<file path="src/rtl/mem_access_unit_if.sv">
// CPU-side request/response bundle for the load/store unit.
// Request side is a valid/ready handshake; response is a one-cycle valid pulse.
// The master (CPU pipeline) drives req_* and consumes resp_*; the slave is the unit.
interface mem_access_unit_if #(
  parameter int TAG_WIDTH = 5
);
  logic                 req_valid;
  logic                 req_ready;
  logic                 req_we;
  logic [1:0]           req_size;
  logic                 req_unsigned;
  logic [31:0]          req_addr;
  logic [31:0]          req_wdata;
  logic [TAG_WIDTH-1:0] req_tag;
  logic                 resp_valid;
  logic [31:0]          resp_rdata;
  logic [TAG_WIDTH-1:0] resp_tag;
  logic                 resp_exc;

  modport master (
    output req_valid, req_we, req_size, req_unsigned, req_addr, req_wdata, req_tag,
    input  req_ready, resp_valid, resp_rdata, resp_tag, resp_exc
  );

  modport slave (
    input  req_valid, req_we, req_size, req_unsigned, req_addr, req_wdata, req_tag,
    output req_ready, resp_valid, resp_rdata, resp_tag, resp_exc
  );
endinterface

</file>
<file path="src/rtl/mem_access_unit.sv">
// Load/store front end: byte-lane enables, lane-replicated store data, extended load data.
// Latency accept->resp_valid: store 2 edges, load 3 edges (misaligned exception 2 edges).
// Backpressure: req_ready only in IDLE, one op in flight; MAU_MISALIGN_EXC_EN enables misalign exceptions.
module mem_access_unit #(
  parameter int TAG_WIDTH = 5
) (
  input  logic                clk,
  input  logic                rst,
  mem_access_unit_if.slave    cpu,
  output logic                mem_we,
  output logic [31:0]         mem_addr,
  output logic [3:0]          mem_wdata_sel,
  output logic [31:0]         mem_wdata,
  input  logic [31:0]         mem_rdata
);

  typedef enum logic [1:0] {
    IDLE  = 2'd0,
    ISSUE = 2'd1,
    RDATA = 2'd2
  } state_e;

  state_e               state_q, state_d;
  logic [31:0]          mem_addr_q, mem_addr_d;
  logic [31:0]          mem_wdata_q, mem_wdata_d;
  logic [3:0]           sel_q, sel_d;
  logic [1:0]           size_q, size_d;
  logic                 uns_q, uns_d;
  logic                 we_q, we_d;
  logic                 exc_q, exc_d;
  logic [TAG_WIDTH-1:0] tag_q, tag_d;
  logic                 resp_valid_q, resp_valid_d;
  logic [31:0]          resp_rdata_q, resp_rdata_d;
  logic [TAG_WIDTH-1:0] resp_tag_q, resp_tag_d;
  logic                 resp_exc_q, resp_exc_d;

  logic [31:0]          req_addr_al;
  logic                 req_misalign;
  logic [3:0]           req_sel;
  logic [31:0]          req_wdata_rep;
  logic [31:0]          ld_shift;
  logic [31:0]          ld_data;
  logic                 store_issue;

  // Decode the incoming request: alignment, misalign flag, lane enables, replicated data.
  always_comb begin
    req_addr_al   = cpu.req_addr;
    req_misalign  = 1'b0;
    req_sel       = 4'b1111;
    req_wdata_rep = cpu.req_wdata;
`ifdef MAU_MISALIGN_EXC_EN
    if (cpu.req_size == 2'b01) begin
      req_misalign = cpu.req_addr[0];
    end else if (cpu.req_size[1]) begin
      req_misalign = |cpu.req_addr[1:0];
    end
`else
    // Without exceptions the low address bits are simply forced aligned.
    if (cpu.req_size == 2'b01) begin
      req_addr_al[0] = 1'b0;
    end else if (cpu.req_size[1]) begin
      req_addr_al[1:0] = 2'b00;
    end
`endif
    case (cpu.req_size)
      2'b00: begin
        req_sel       = 4'b0001 << req_addr_al[1:0];
        req_wdata_rep = {4{cpu.req_wdata[7:0]}};
      end
      2'b01: begin
        req_sel       = req_addr_al[1] ? 4'b1100 : 4'b0011;
        req_wdata_rep = {2{cpu.req_wdata[15:0]}};
      end
      default: begin
        req_sel       = 4'b1111;
        req_wdata_rep = cpu.req_wdata;
      end
    endcase
  end

  // Extract and extend the addressed lane from the registered memory read data.
  always_comb begin
    ld_shift = mem_rdata >> {mem_addr_q[1:0], 3'b000};
    ld_data  = ld_shift;
    if (size_q == 2'b00) begin
      ld_data = uns_q ? {24'h0, ld_shift[7:0]} : {{24{ld_shift[7]}}, ld_shift[7:0]};
    end else if (size_q == 2'b01) begin
      ld_data = uns_q ? {16'h0, ld_shift[15:0]} : {{16{ld_shift[15]}}, ld_shift[15:0]};
    end
  end

  // Next-state and response logic for the IDLE -> ISSUE -> (RDATA) -> IDLE sequence.
  always_comb begin
    state_d      = state_q;
    mem_addr_d   = mem_addr_q;
    mem_wdata_d  = mem_wdata_q;
    sel_d        = sel_q;
    size_d       = size_q;
    uns_d        = uns_q;
    we_d         = we_q;
    exc_d        = exc_q;
    tag_d        = tag_q;
    resp_valid_d = 1'b0;
    resp_rdata_d = resp_rdata_q;
    resp_tag_d   = resp_tag_q;
    resp_exc_d   = resp_exc_q;
    case (state_q)
      IDLE: begin
        if (cpu.req_valid) begin
          state_d = ISSUE;
          size_d  = cpu.req_size;
          uns_d   = cpu.req_unsigned;
          we_d    = cpu.req_we;
          tag_d   = cpu.req_tag;
          exc_d   = req_misalign;
          // A misaligned op never reaches memory, so the memory bus keeps its last value.
          if (!req_misalign) begin
            mem_addr_d  = req_addr_al;
            mem_wdata_d = req_wdata_rep;
            sel_d       = req_sel;
          end
        end
      end
      ISSUE: begin
        if (exc_q || we_q) begin
          state_d      = IDLE;
          resp_valid_d = 1'b1;
          resp_rdata_d = 32'h0;
          resp_tag_d   = tag_q;
          resp_exc_d   = exc_q;
        end else begin
          state_d = RDATA;
        end
      end
      RDATA: begin
        state_d      = IDLE;
        resp_valid_d = 1'b1;
        resp_rdata_d = ld_data;
        resp_tag_d   = tag_q;
        resp_exc_d   = 1'b0;
      end
      default: state_d = IDLE;
    endcase
  end

  // State and request/response registers with synchronous reset.
  always_ff @(posedge clk) begin
    if (rst) begin
      state_q      <= IDLE;
      mem_addr_q   <= 32'h0;
      mem_wdata_q  <= 32'h0;
      sel_q        <= 4'h0;
      size_q       <= 2'b00;
      uns_q        <= 1'b0;
      we_q         <= 1'b0;
      exc_q        <= 1'b0;
      tag_q        <= '0;
      resp_valid_q <= 1'b0;
      resp_rdata_q <= 32'h0;
      resp_tag_q   <= '0;
      resp_exc_q   <= 1'b0;
    end else begin
      state_q      <= state_d;
      mem_addr_q   <= mem_addr_d;
      mem_wdata_q  <= mem_wdata_d;
      sel_q        <= sel_d;
      size_q       <= size_d;
      uns_q        <= uns_d;
      we_q         <= we_d;
      exc_q        <= exc_d;
      tag_q        <= tag_d;
      resp_valid_q <= resp_valid_d;
      resp_rdata_q <= resp_rdata_d;
      resp_tag_q   <= resp_tag_d;
      resp_exc_q   <= resp_exc_d;
    end
  end

  // Write strobes exist only in a real store's ISSUE cycle; rst masks them combinationally
  // so a reset landing on ISSUE can never commit a partial write.
  assign store_issue   = (state_q == ISSUE) & we_q & ~exc_q & ~rst;
  assign mem_we        = store_issue;
  assign mem_wdata_sel = store_issue ? sel_q : 4'h0;
  assign mem_addr      = mem_addr_q;
  assign mem_wdata     = mem_wdata_q;

  assign cpu.req_ready  = (state_q == IDLE);
  assign cpu.resp_valid = resp_valid_q;
  assign cpu.resp_rdata = resp_rdata_q;
  assign cpu.resp_tag   = resp_tag_q;
  assign cpu.resp_exc   = resp_exc_q;

endmodule
</file>
<file path="src/flat_wrapper.sv">
// flat-port wrapper written by rule: the top's interface ports become plain ports
module mem_access_unit_flat 
#(
  parameter int TAG_WIDTH = 5
)
  (clk, rst, mem_we, mem_addr, mem_wdata_sel, mem_wdata, mem_rdata, cpu_req_valid, cpu_req_we, cpu_req_size, cpu_req_unsigned, cpu_req_addr, cpu_req_wdata, cpu_req_tag, cpu_req_ready, cpu_resp_valid, cpu_resp_rdata, cpu_resp_tag, cpu_resp_exc);
  mem_access_unit_if #(.TAG_WIDTH(TAG_WIDTH)) cpu_i ();
  input  logic clk;
  input  logic rst;
  output logic mem_we;
  output logic [31:0] mem_addr;
  output logic [3:0] mem_wdata_sel;
  output logic [31:0] mem_wdata;
  input  logic [31:0] mem_rdata;
  input wire logic [$bits(cpu_i.req_valid)-1:0] cpu_req_valid;
  input wire logic [$bits(cpu_i.req_we)-1:0] cpu_req_we;
  input wire logic [$bits(cpu_i.req_size)-1:0] cpu_req_size;
  input wire logic [$bits(cpu_i.req_unsigned)-1:0] cpu_req_unsigned;
  input wire logic [$bits(cpu_i.req_addr)-1:0] cpu_req_addr;
  input wire logic [$bits(cpu_i.req_wdata)-1:0] cpu_req_wdata;
  input wire logic [$bits(cpu_i.req_tag)-1:0] cpu_req_tag;
  output wire logic [$bits(cpu_i.req_ready)-1:0] cpu_req_ready;
  output wire logic [$bits(cpu_i.resp_valid)-1:0] cpu_resp_valid;
  output wire logic [$bits(cpu_i.resp_rdata)-1:0] cpu_resp_rdata;
  output wire logic [$bits(cpu_i.resp_tag)-1:0] cpu_resp_tag;
  output wire logic [$bits(cpu_i.resp_exc)-1:0] cpu_resp_exc;
  assign cpu_i.req_valid = cpu_req_valid;
  assign cpu_i.req_we = cpu_req_we;
  assign cpu_i.req_size = cpu_req_size;
  assign cpu_i.req_unsigned = cpu_req_unsigned;
  assign cpu_i.req_addr = cpu_req_addr;
  assign cpu_i.req_wdata = cpu_req_wdata;
  assign cpu_i.req_tag = cpu_req_tag;
  assign cpu_req_ready = cpu_i.req_ready;
  assign cpu_resp_valid = cpu_i.resp_valid;
  assign cpu_resp_rdata = cpu_i.resp_rdata;
  assign cpu_resp_tag = cpu_i.resp_tag;
  assign cpu_resp_exc = cpu_i.resp_exc;
  mem_access_unit #(.TAG_WIDTH(TAG_WIDTH)) u_core (.clk(clk), .rst(rst), .cpu(cpu_i), .mem_we(mem_we), .mem_addr(mem_addr), .mem_wdata_sel(mem_wdata_sel), .mem_wdata(mem_wdata), .mem_rdata(mem_rdata));
endmodule
</file>
<file path="config.mk">
export PLATFORM = ihp-sg13g2
export DESIGN_NAME = mem_access_unit_flat
export DESIGN_NICKNAME = d
export VERILOG_FILES = /design/src/rtl/mem_access_unit_if.sv /design/src/rtl/mem_access_unit.sv /design/src/flat_wrapper.sv
export SDC_FILE = /design/constraint.sdc
export NUM_CORES = 1
export LEC_CHECK = 0
export ABC_AREA = 1
export BUFFER_PORTS_ARGS = -buffer_cell sg13g2_buf_2
export CAP_MARGIN = 5
export CORE_MARGIN = 30
export CORE_UTILIZATION = 55
export CTS_CLUSTER_DIAMETER = 200
export CTS_CLUSTER_SIZE = 7
export DETAILED_ROUTE_END_ITERATION = 10
export PLACE_DENSITY = 0.82
export SLEW_MARGIN = 30
export SYNTH_ARGS = -nofsm -noshare
export SYNTH_HDL_FRONTEND = slang
export SYNTH_SLANG_ARGS = --single-unit
</file>
<file path="constraint.sdc">
create_clock -name clk -period 2.2 [get_ports clk]
set_clock_uncertainty 0.2 [all_clocks]
set_input_delay 0.11 -clock clk [delete_from_list [all_inputs] [get_ports clk]]
set_output_delay 0.11 -clock clk [all_outputs]
set_load 0.02 [all_outputs]
</file>
==> results of run 1 <==
[critical path: cells and delay by family, from the launching register on]
family | cells | cell delay [ns]
flops | 1 | 0.22
buf+inv | 4 | 1.17
simple gates | 3 | 0.35
compound gates | 1 | 0.15
[layout make-up]
class	count	area share
flip-flops and latches	117	0.318
tie cells	118	0.0475
multi-input cells	493	0.246
inverters	67	0.0215
clock inverters	11	0.00332
clock buffers	49	0.0834
repair buffers	448	0.280
[power breakdown]
| group | internal [µW] | switching, µW |
|---|---|---|
| sequential | 3050 | 65.7 |
| clock | 2170 | 1010 |
| combinational | 437 | 599 |
| total | 5660 | 1670 |
[cells by family after synthesis]
kind of cell | count (synthesis) | share of synthesized area
AO/OA/AOI/OAI | 237 | 0.206
buffers and inverters | 122 | 0.0838
flip-flops | 117 | 0.516
other | 2 | 0.00131
AND/OR/NAND/NOR | 256 | 0.193
[timing repair]
| action | CTS | global route |
|---|---|---|
| setup buffers | 0 | 3 |
| hold endpoints to repair | 105 | 6 |
| endpoints found under the setup margin | 0 | 21 |
| hold buffers | 152 | 1 |
| resized for setup | 0 | 11 |
[worst max-delay path by stage]
stage | startpoint | endpoint | slack (ns) | cells after the start
final | u_core.state_q[0] | u_core.mem_addr[1] | 0.01 | 8
after global routing | u_core.state_q[0] | u_core.mem_addr[1] | -0.05 | 8
after CTS | u_core.mem_addr[0] | u_core.cpu.resp_rdata[1] | 0.04 | 10
after detailed placement | u_core.mem_addr[0] | u_core.cpu.resp_rdata[30] | 0.63 | 10
after global placement | u_core.mem_addr[0] | u_core.cpu.resp_rdata[29] | 0.70 | 11
after floorplan | u_core.mem_addr[0] | u_core.cpu.resp_rdata[21] | 0.89 | 10
[flip-flops by register name, summed over array words and instances (netlist names)]
register	cells
u_core.mem_addr	32
u_core.we_q	1
u_core.uns_q	1
u_core.cpu.resp_tag	5
u_core.cpu.resp_valid	1
u_core.size_q	2
u_core.sel_q	4
u_core.tag_q	5
u_core.cpu.resp_rdata	32
u_core.mem_wdata	32
u_core.state_q	2
[through the flow]
step | utilization | std cells | instance area, µm² | hold WS (ns)
finish | 0.910 | 1303 | 18000 | 0.0688
detailed placement | 0.703 | 1088 | 13900 | 0.0770
global placement | 0.703 | 1088 | 13900 | 0.0654
floorplan | - | 850 | 12000 | 0.0205
global route | 0.910 | 1303 | 18000 | 0.0538
CTS | 0.908 | 1300 | 18000 | 0.00111
[per-layer routing]
layer,global-route usage,routed length (µm),vias up
Metal5,0,135,-
Metal4,0.0440,7670,25
Metal3,0.188,17300,923
Metal2,0.387,22400,4037
Metal1,-,-,3518
[cell usage in the layout, fill, tap and decap left out]
cell	instances
nand2_1	134
a22oi_1	10
inv_4	1
nor2_1	20
nor2b_1	2
nand2_2	43
and3_1	7
and2_1	4
dlygate4sd3_1	151
a21oi_2	23
buf_2	218
o21ai_1	82
buf_1	75
tiehi	117
nor3_1	3
inv_1	73
nor2_2	2
a21oi_1	122
dfrbpq_1	116
inv_8	1
buf_16	16
nand3_1	26
dlygate4sd2_1	1
buf_8	33
nand2b_1	15
buf_4	3
tielo	1
dfrbpq_2	1
inv_2	3
[synth_stat cells, drive strengths merged]
master and n:
a21oi 145, a22oi 10, and2 4, and3 7
buf 55, dfrbpq 117, inv 67, nand2 177
nand2b 15, nand3 26, nor2 22, nor2b 2
nor3 3, o21ai 82, tiehi 1, tielo 1
==> results.cfg, run 1 <==
[timing]
fmax_ghz = 0.457
report.final.slew_viol_count = 0
setup_viol = 0
worstMarginPinSlew_ns = 0.262
period_share = 0.995
fin_crit_ns = 2.19
timing.final.ws_setup_ns = 0.0101
finalHoldViolations = 0
fin_tns_setup_ns = 0
slew_headroom = 0.895
drv_fanout = 1

[worst_setup_path]
crit_chain = nor2_1, nand2_2, buf_1, buf_1, a21oi_2, dlygate4sd3_1, nor3_1, dlygate4sd3_1
worstSetupEndpointType = flip-flop
critical-path-slowest-cell = dlygate4sd3_1
ff2ff_setup_slack_ns = 0.01
required_ns = 2.24
cp_max_fo = 8
rr_endpoint = u_core.mem_addr[1]
r2r-start = u_core.state_q[0]
startpoint_type = flip-flop
max_stage_delay_ns = 0.42
critPathKind = reg2reg
worstPathArrival_ns = 2.23
worst_r2r_path_depth = 8

[clock_tree]
cts_num_sinks = 117
root_buffer = buf_8
tritoncts = done
clk_path_buf_depth = 3
clk-insertion-delay-late_ns = 0.36
clk_pin_slew_ns = 0.03
cts_max_level = 5
cts_made_buffers = 49

[floorplan]
die_h_um = 202
ioPinCount = 217
die_w_um = 202
core-area_um2 = 19800
rows = 37
start_util = 0.561
dieArea_um2 = 40900
n_tap_cell = 0

[route]
drc_errors = 0
wirelength_um = 47500
wl_per_cell_um = 36.5
drt-pass1-iter-count = 5
drtIter0Drc = 1245
num_vias = 8503
ant_nets = 0
drt-vias-per-instance = 6.53

[global_routing]
grt_max_degree = 17
grtUsageTotal = 0.148
grt_pass1_vias = 8093
grt_pass1_wl_um = 66900
antenna_found_initial = 0
grt.overflow.total = 0

[final_layout]
nFillCells = 441
area_delta_synth_final_pct = 62.3
multi_input_area_um2 = 4440
diodes = 0
layout-drive-gt1-share = 0.264
nNetsFinal = 1402
regArea_um2 = 5730

[logic_synthesis]
syn_area_per_cell_um2 = 15.1
synth_top_area_share = 0.516
synth_cells = 734
ys_types = 26
syn-cell-area_um2 = 11100
ys_warn_count = 1
synth_area_leader_cell = dfrbpq_1
yosysSeqAreaShare = 0.516
synth-seq-cells = 117
yosys-top-cells-area = dfrbpq_1 (52%), a21oi_1 (10%), nand2_1 (8.8%)

[min_path]
min_to = u_core.cpu.resp_rdata[13]
hold_path.class = in2reg
holdPathStages = 7
hold_start = mem_rdata[21]

[power]
p_leak_uw = 0.333
power.density_nw_per_um2 = 406
finalPower_uw = 7330
max-vdd-ir-drop_mv = 6.60

[place]
dp_worst_setup_slack_ns = 0.631
numPortBuffers = 215
dp.final_hpwl_um = 24400
routabilityCongestion = 0.595

[flow_run]
maxCapViolCount = 0

[status]
status = complete, but fails checks
violations = fanout limit
Note: power is estimated with default switching activity, not from simulation.
==> run 2, diff against run 1 <==
--- a/config.mk
+++ b/config.mk
@@ -5,7 +5,6 @@
 export SDC_FILE = /design/constraint.sdc
 export NUM_CORES = 1
 export LEC_CHECK = 0
-export ABC_AREA = 1
 export BUFFER_PORTS_ARGS = -buffer_cell sg13g2_buf_2
 export CAP_MARGIN = 5
 export CORE_MARGIN = 30
==> run 2 against run 1 <==
- register-to-register slack better by 0.25 ns
- worst hold slack worse by 0.031 ns
- synthesized cell count is 14% lower
- die area is 1.3% lower
- clock power is 3% lower
- design area is 4.7% lower
- core utilization is 3.4 points lower
- first-iteration DRC count is 41% lower
- critical endpoint is now u_core.cpu.resp_rdata[13]
- largest cell class unchanged
- critical path type unchanged
- power is 5.5% lower
- sequential share of layout area is 1.6 points higher
- highest routed layer unchanged
- non-clock buffer count is 43 lower
- the flow still finishes with violations (fanout limit)
==> results.cfg, run 2 <==
[status]
status = complete, but fails checks
violations = fanout limit

[worst_setup_path]
rr_endpoint = u_core.cpu.resp_rdata[13]
startpoint_type = flip-flop
r2r-start = u_core.mem_addr[0]
crit_family = buffers and inverters
worstPathArrival_ns = 1.97
critical-path-slowest-cell = dlygate4sd3_1
crit_buf_inv = 4
critPathKind = reg2reg
crit_chain = buf_1, inv_2, buf_1, nor3_2, a221oi_1, dlygate4sd3_1, o21ai_1
ff2ff_setup_slack_ns = 0.26
cp_max_fo = 8
worst_r2r_path_depth = 7
max_stage_delay_ns = 0.43
worstSetupEndpointType = flip-flop
required_ns = 2.23
crit_top_cell = buf_1

[floorplan]
ioPinCount = 217
n_tap_cell = 0
dieArea_um2 = 40300
start_util = 0.556
rows = 37
die_w_um = 201
core-area_um2 = 19600
die_h_um = 201

[clock_tree]
clk_pin_slew_ns = 0.03
clk_path_buf_depth = 3
ctsHoldBuffers = 124
cts_num_sinks = 117
tritoncts = done
cts_setup_buffers = 0
root_buffer = buf_8
clk-insertion-delay-late_ns = 0.37
cts_max_level = 5
cts_made_buffers = 49
post_cts_resized = 0

[logic_synthesis]
yosys-top-cells-area = dfrbpq_1 (53%), mux2_1 (10%), nand2_1 (9.1%)
synth_top_area_share = 0.526
synth-main-ff-cell = dfrbpq_1
yosysSeqAreaShare = 0.526
syn_area_per_cell_um2 = 17.3
synth_area_leader_cell = dfrbpq_1
synth_cells = 630
synth_common_cells = nand2_1 (137), dfrbpq_1 (117), a21oi_1 (70), mux2_1 (63), nor2_1 (45)
ys_types = 32
ys_warn_count = 1
syn-cell-area_um2 = 10900
synth-seq-cells = 117
post-synth-top-count-cell = nand2_1

[timing]
rsz0062_at_grt = no
finalHoldViolations = 0
period_share = 0.880
fin_tns_setup_ns = 0
fmax_ghz = 0.516
worstMarginPinSlew_ns = 0.410
setup_viol = 0
fin_crit_ns = 1.94
slew_headroom = 0.836
report.final.slew_viol_count = 0
drv_fanout = 1

[global_routing]
grtUsageTotal = 0.122
antenna_found_initial = 0
grt_pass1_vias = 6688
grt_pass1_wl_um = 53500
grt.overflow.total = 0
grt_max_degree = 17

[flow_run]
maxCapViolCount = 0

[min_path]
hold_start = mem_rdata[15]
hold_path.class = in2reg
holdPathStages = 4
min_to = u_core.cpu.resp_rdata[7]

[final_layout]
layout_common_cells = buf_2 (216), nand2_1 (137), dlygate4sd3_1 (124), dfrbpq_1 (117), tiehi (117)
nNetsFinal = 1257
stdcell_area_um2 = 17200
area_delta_synth_final_pct = 57.5
final_common_cell = buf_2
final_util = 0.876
diodes = 0
layout-drive-gt1-share = 0.237

[route]
drc_errors = 0
drt-pass1-iter-count = 5
drtIter0Drc = 738
drt-vias-per-instance = 5.89
wl_per_cell_um = 32.1
wirelength_um = 37200
ant_nets = 0
num_vias = 6815

[place]
dp.final_hpwl_um = 23700
placed_area_um2 = 13600
routabilityCongestion = 0.600
numPortBuffers = 215

[power]
p_comb_frac = 0.111
power.density_nw_per_um2 = 403
max-vdd-ir-drop_mv = 7.01
switching_share = 0.196
clockPowerShare = 0.445
p_seq_frac = 0.444
p_leak_uw = 0.333
p_int_uw = 5560
power.net_switching_uw = 1360
run 2: changes by cell type after synthesis, sizes merged, moves of 8 or more:
cell and change:
inv -59, nand2 -38, a21oi -74, o21ai -55
a221oi +8, nor2 +25, nor3 +16, and2 +18
mux2 +63, nand3 -17, a21o +16, nand2b -11
nand4 +8
run 2: metrics by stage:
| stage | worst slack, ns | power, µW | instances | hold slack, ns |
|---|---|---|---|---|
| 2_1_floorplan | 0.904 | 3420 | 746 | 0.0158 |
| 3_3_place_gp | 0.636 | 3640 | 974 | 0.0730 |
| 3_5_place_dp | 0.586 | 3650 | 974 | 0.0789 |
| 4_1_cts | 0.286 | 6840 | 1158 | 0.00621 |
| 5_1_grt | 0.147 | 7090 | 1158 | 0.0390 |
| 6_report | 0.263 | 6920 | 1158 | 0.0375 |
run 2: final cells by class:
cell class / count / area, µm²
repair buffers: 405 / 4460
clock buffers: 49 / 1500
inverters: 8 / 49.0
clock inverters: 11 / 59.9
fillers: 581 / 2430
multi-input cells: 450 / 4520
tie cells: 118 / 856
flip-flops and latches: 117 / 5730
run 2: power by group through the flow:
stage / clock network [µW] / registers, µW / logic (µW)
3_5_place_dp: 0 / 3090 / 562
4_1_cts: 3050 / 3070 / 727
6_report: 3080 / 3070 / 768
2_1_floorplan: 0 / 3130 / 293
3_3_place_gp: 0 / 3080 / 554
5_1_grt: 3190 / 3080 / 822
run 2: worst max path at each step:
stage                                  start                         to  slack, ns  cells past startpoint
final                     u_core.mem_addr[0]  u_core.cpu.resp_rdata[13]       0.26                      7
after global routing      u_core.mem_addr[0]  u_core.cpu.resp_rdata[13]       0.15                      7
after CTS                 u_core.mem_addr[0]  u_core.cpu.resp_rdata[11]       0.29                      7
after detailed placement  u_core.mem_addr[1]  u_core.cpu.resp_rdata[30]       0.59                      6
after global placement    u_core.mem_addr[1]  u_core.cpu.resp_rdata[25]       0.64                      6
after floorplan           u_core.mem_addr[1]  u_core.cpu.resp_rdata[22]       0.90                      6
run 2: kinds of logic after synthesis:
family / share of synthesized area
AND/OR/NAND/NOR: 0.187
other: 0.00133
buffers and inverters: 0.0587
flip-flops: 0.526
multiplexers: 0.108
AO/OA/AOI/OAI: 0.119
run 2: tightest hold or removal path, delay by kind of cell:
kind | cells | cell delay [ns]
AOI/OAI and AO/OA | 1 | 0.10
and+or+nand+nor | 1 | 0.07
muxes | 1 | 0.19
buffers and inverters | 1 | 0.06
run 2: metal layers:
layer   routed length (µm)  vias to the layer above  global-route usage
Metal5                  18                        -                   0
Metal4                2980                        3              0.0102
Metal3               14300                      411               0.161
Metal2               19900                     3235               0.336
Metal1                   -                     3166                   -
==> run 3, diff against run 2 <==
--- a/config.mk
+++ b/config.mk
@@ -8,11 +8,11 @@
 export BUFFER_PORTS_ARGS = -buffer_cell sg13g2_buf_2
 export CAP_MARGIN = 5
 export CORE_MARGIN = 30
-export CORE_UTILIZATION = 55
+export CORE_UTILIZATION = 52
 export CTS_CLUSTER_DIAMETER = 200
 export CTS_CLUSTER_SIZE = 7
 export DETAILED_ROUTE_END_ITERATION = 10
-export PLACE_DENSITY = 0.82
+export PLACE_DENSITY = 0.78
 export SLEW_MARGIN = 30
 export SYNTH_ARGS = -nofsm -noshare
 export SYNTH_HDL_FRONTEND = slang
==> constraint.sdc (replaced) <==
create_clock -name clk -period 2 [get_ports clk]
set_clock_uncertainty 0.2 [all_clocks]
set_input_delay 0.1 -clock clk [delete_from_list [all_inputs] [get_ports clk]]
set_output_delay 0.1 -clock clk [all_outputs]
set_load 0.02 [all_outputs]
==> run 3 against run 2 <==
- the run still ends with fanout limit unresolved
- register-to-register slack lost 0.12 ns
- sequential share of layout area shrank 0.56 points
- routed wire length shrank 1.9%
- cell count grew 1.6%
- combinational power grew 13%
- worst hold slack gained 0.0023 ns
- via count shrank 1.4%
- critical path type unchanged
==> results.cfg, run 3 (synthesis gave the netlist of run 2 again) <==
[worst_setup_path]
startpoint_type = flip-flop
critPathKind = reg2reg
cp_max_fo = 8
worstSetupEndpointType = flip-flop
required_ns = 2.04
worstPathArrival_ns = 1.89

[route]
ant_nets = 0
drc_errors = 0
wl_metal4_um = 3090
wl_metal2_um = 18800
drt-vias-per-instance = 5.71
num_vias = 6722
wl_per_cell_um = 31.0
wl_metal3_um = 14600
drtIter0Drc = 565
wirelength_um = 36500
drt-pass1-iter-count = 5

[final_layout]
nNetsFinal = 1276
layout_common_cells = buf_2 (216), dlygate4sd3_1 (141), nand2_1 (137), dfrbpq_1 (117), tiehi (117)
layout-drive-gt1-share = 0.234
nFillCells = 711
diodes = 0
area_delta_synth_final_pct = 60.2
post_layout_nonfiller_instances = 1177
final_common_cell = buf_2

[place]
dp_cells = 976
routabilityCongestion = 0.629
numPortBuffers = 215
dp.final_hpwl_um = 23400
dp_worst_setup_slack_ns = 0.485

[floorplan]
ioPinCount = 217
rows = 38
die_w_um = 205
core-area_um2 = 20800
n_tap_cell = 0
start_util = 0.525
dieArea_um2 = 41900
die_h_um = 205

[clock_tree]
post_cts_resized = 0
cts_max_level = 5
cts_num_sinks = 117
ctsHoldBuffers = 141
tritoncts = done
clk-insertion-delay-late_ns = 0.36
cts_made_buffers = 49
root_buffer = buf_8
cts_setup_buffers = 0
clk_pin_slew_ns = 0.02
clk_path_buf_depth = 3

[timing]
finalHoldViolations = 0
report.final.slew_viol_count = 0
period_share = 0.927
setup_viol = 0
fmax_ghz = 0.540
fin_tns_setup_ns = 0
worstMarginPinSlew_ns = 0.349
drv_fanout = 1
rsz0062_at_grt = no
fin_crit_ns = 1.85
timing.final.ws_setup_ns = 0.147
slew_headroom = 0.861

[global_routing]
grt_pass1_vias = 6755
grt_max_degree = 17
grt.overflow.total = 0
antenna_found_initial = 0
grt_pass1_wl_um = 53200
grtUsageTotal = 0.115

[power]
max-vdd-ir-drop_mv = 13.2
p_leak_uw = 0.380
power.density_nw_per_um2 = 436

[status]
status = complete, but fails checks
violations = fanout limit

[flow_run]
maxCapViolCount = 0

[min_path]
hold_path.class = in2reg
-- run 3: changes by cell type in the layout (fill, tap and decap cells not counted) --
cell,previous run,this run
buf_1,65,67
dlygate4sd3_1,124,141
-- run 3: cell type report --
type | instances | area, µm² | area share
Clock buffer | 49 | 1500 | 0.0861
Clock inverter | 11 | 59.9 | 0.00343
Sequential cell | 117 | 5730 | 0.328
Multi-Input combinational cell | 450 | 4520 | 0.259
Timing Repair Buffer | 424 | 4750 | 0.272
Tie cell | 118 | 856 | 0.0490
Inverter | 8 | 49.0 | 0.00280
-- run 3: power by group --
group          internal [µW]  switching [µW]
Sequential              3330            48.4
Clock                   2380             991
Combinational            435             433
Total                   6140            1470
-- run 3: worst max-delay path, cell delays in order (launching register included) --
cell and delay, ns:
dfrbpq_1 0.18, buf_1 0.18, buf_1 0.26, mux2_1 0.24, mux2_1 0.14, dlygate4sd3_1 0.40
a22oi_1 0.09, nor2_1 0.05
-- run 3: worst paths after layout --
path,startpoint,end,slack [ns],cells after the start
setup / recovery,u_core.mem_addr[1],u_core.cpu.resp_rdata[0],0.15,7
setup reg to reg,u_core.mem_addr[1],u_core.cpu.resp_rdata[0],0.15,7
hold reg to reg,u_core.cpu.resp_rdata[14],u_core.cpu.resp_rdata[14],0.09,2
hold / removal,mem_rdata[15],u_core.cpu.resp_rdata[15],0.04,5
-- run 3: stage by stage --
step                      hold slack [ns]  cell area, µm²   util  total power, µW
final                              0.0398           17500  0.842             7620
after global placement             0.0715           13600  0.655             4010
after floorplan                   0.00576           11700      -             3770
after global routing               0.0391           17500  0.842             7820
after detailed placement           0.0753           13600  0.655             4020
after CTS                         0.00885           17500  0.842             7560
-- run 3: routing by layer --
metal | track usage | share of wire | up-vias
Metal5 | 0 | 0 | -
Metal4 | 0.0160 | 0.085 | 0
Metal3 | 0.158 | 0.40 | 353
Metal2 | 0.303 | 0.52 | 3174
Metal1 | - | - | 3195
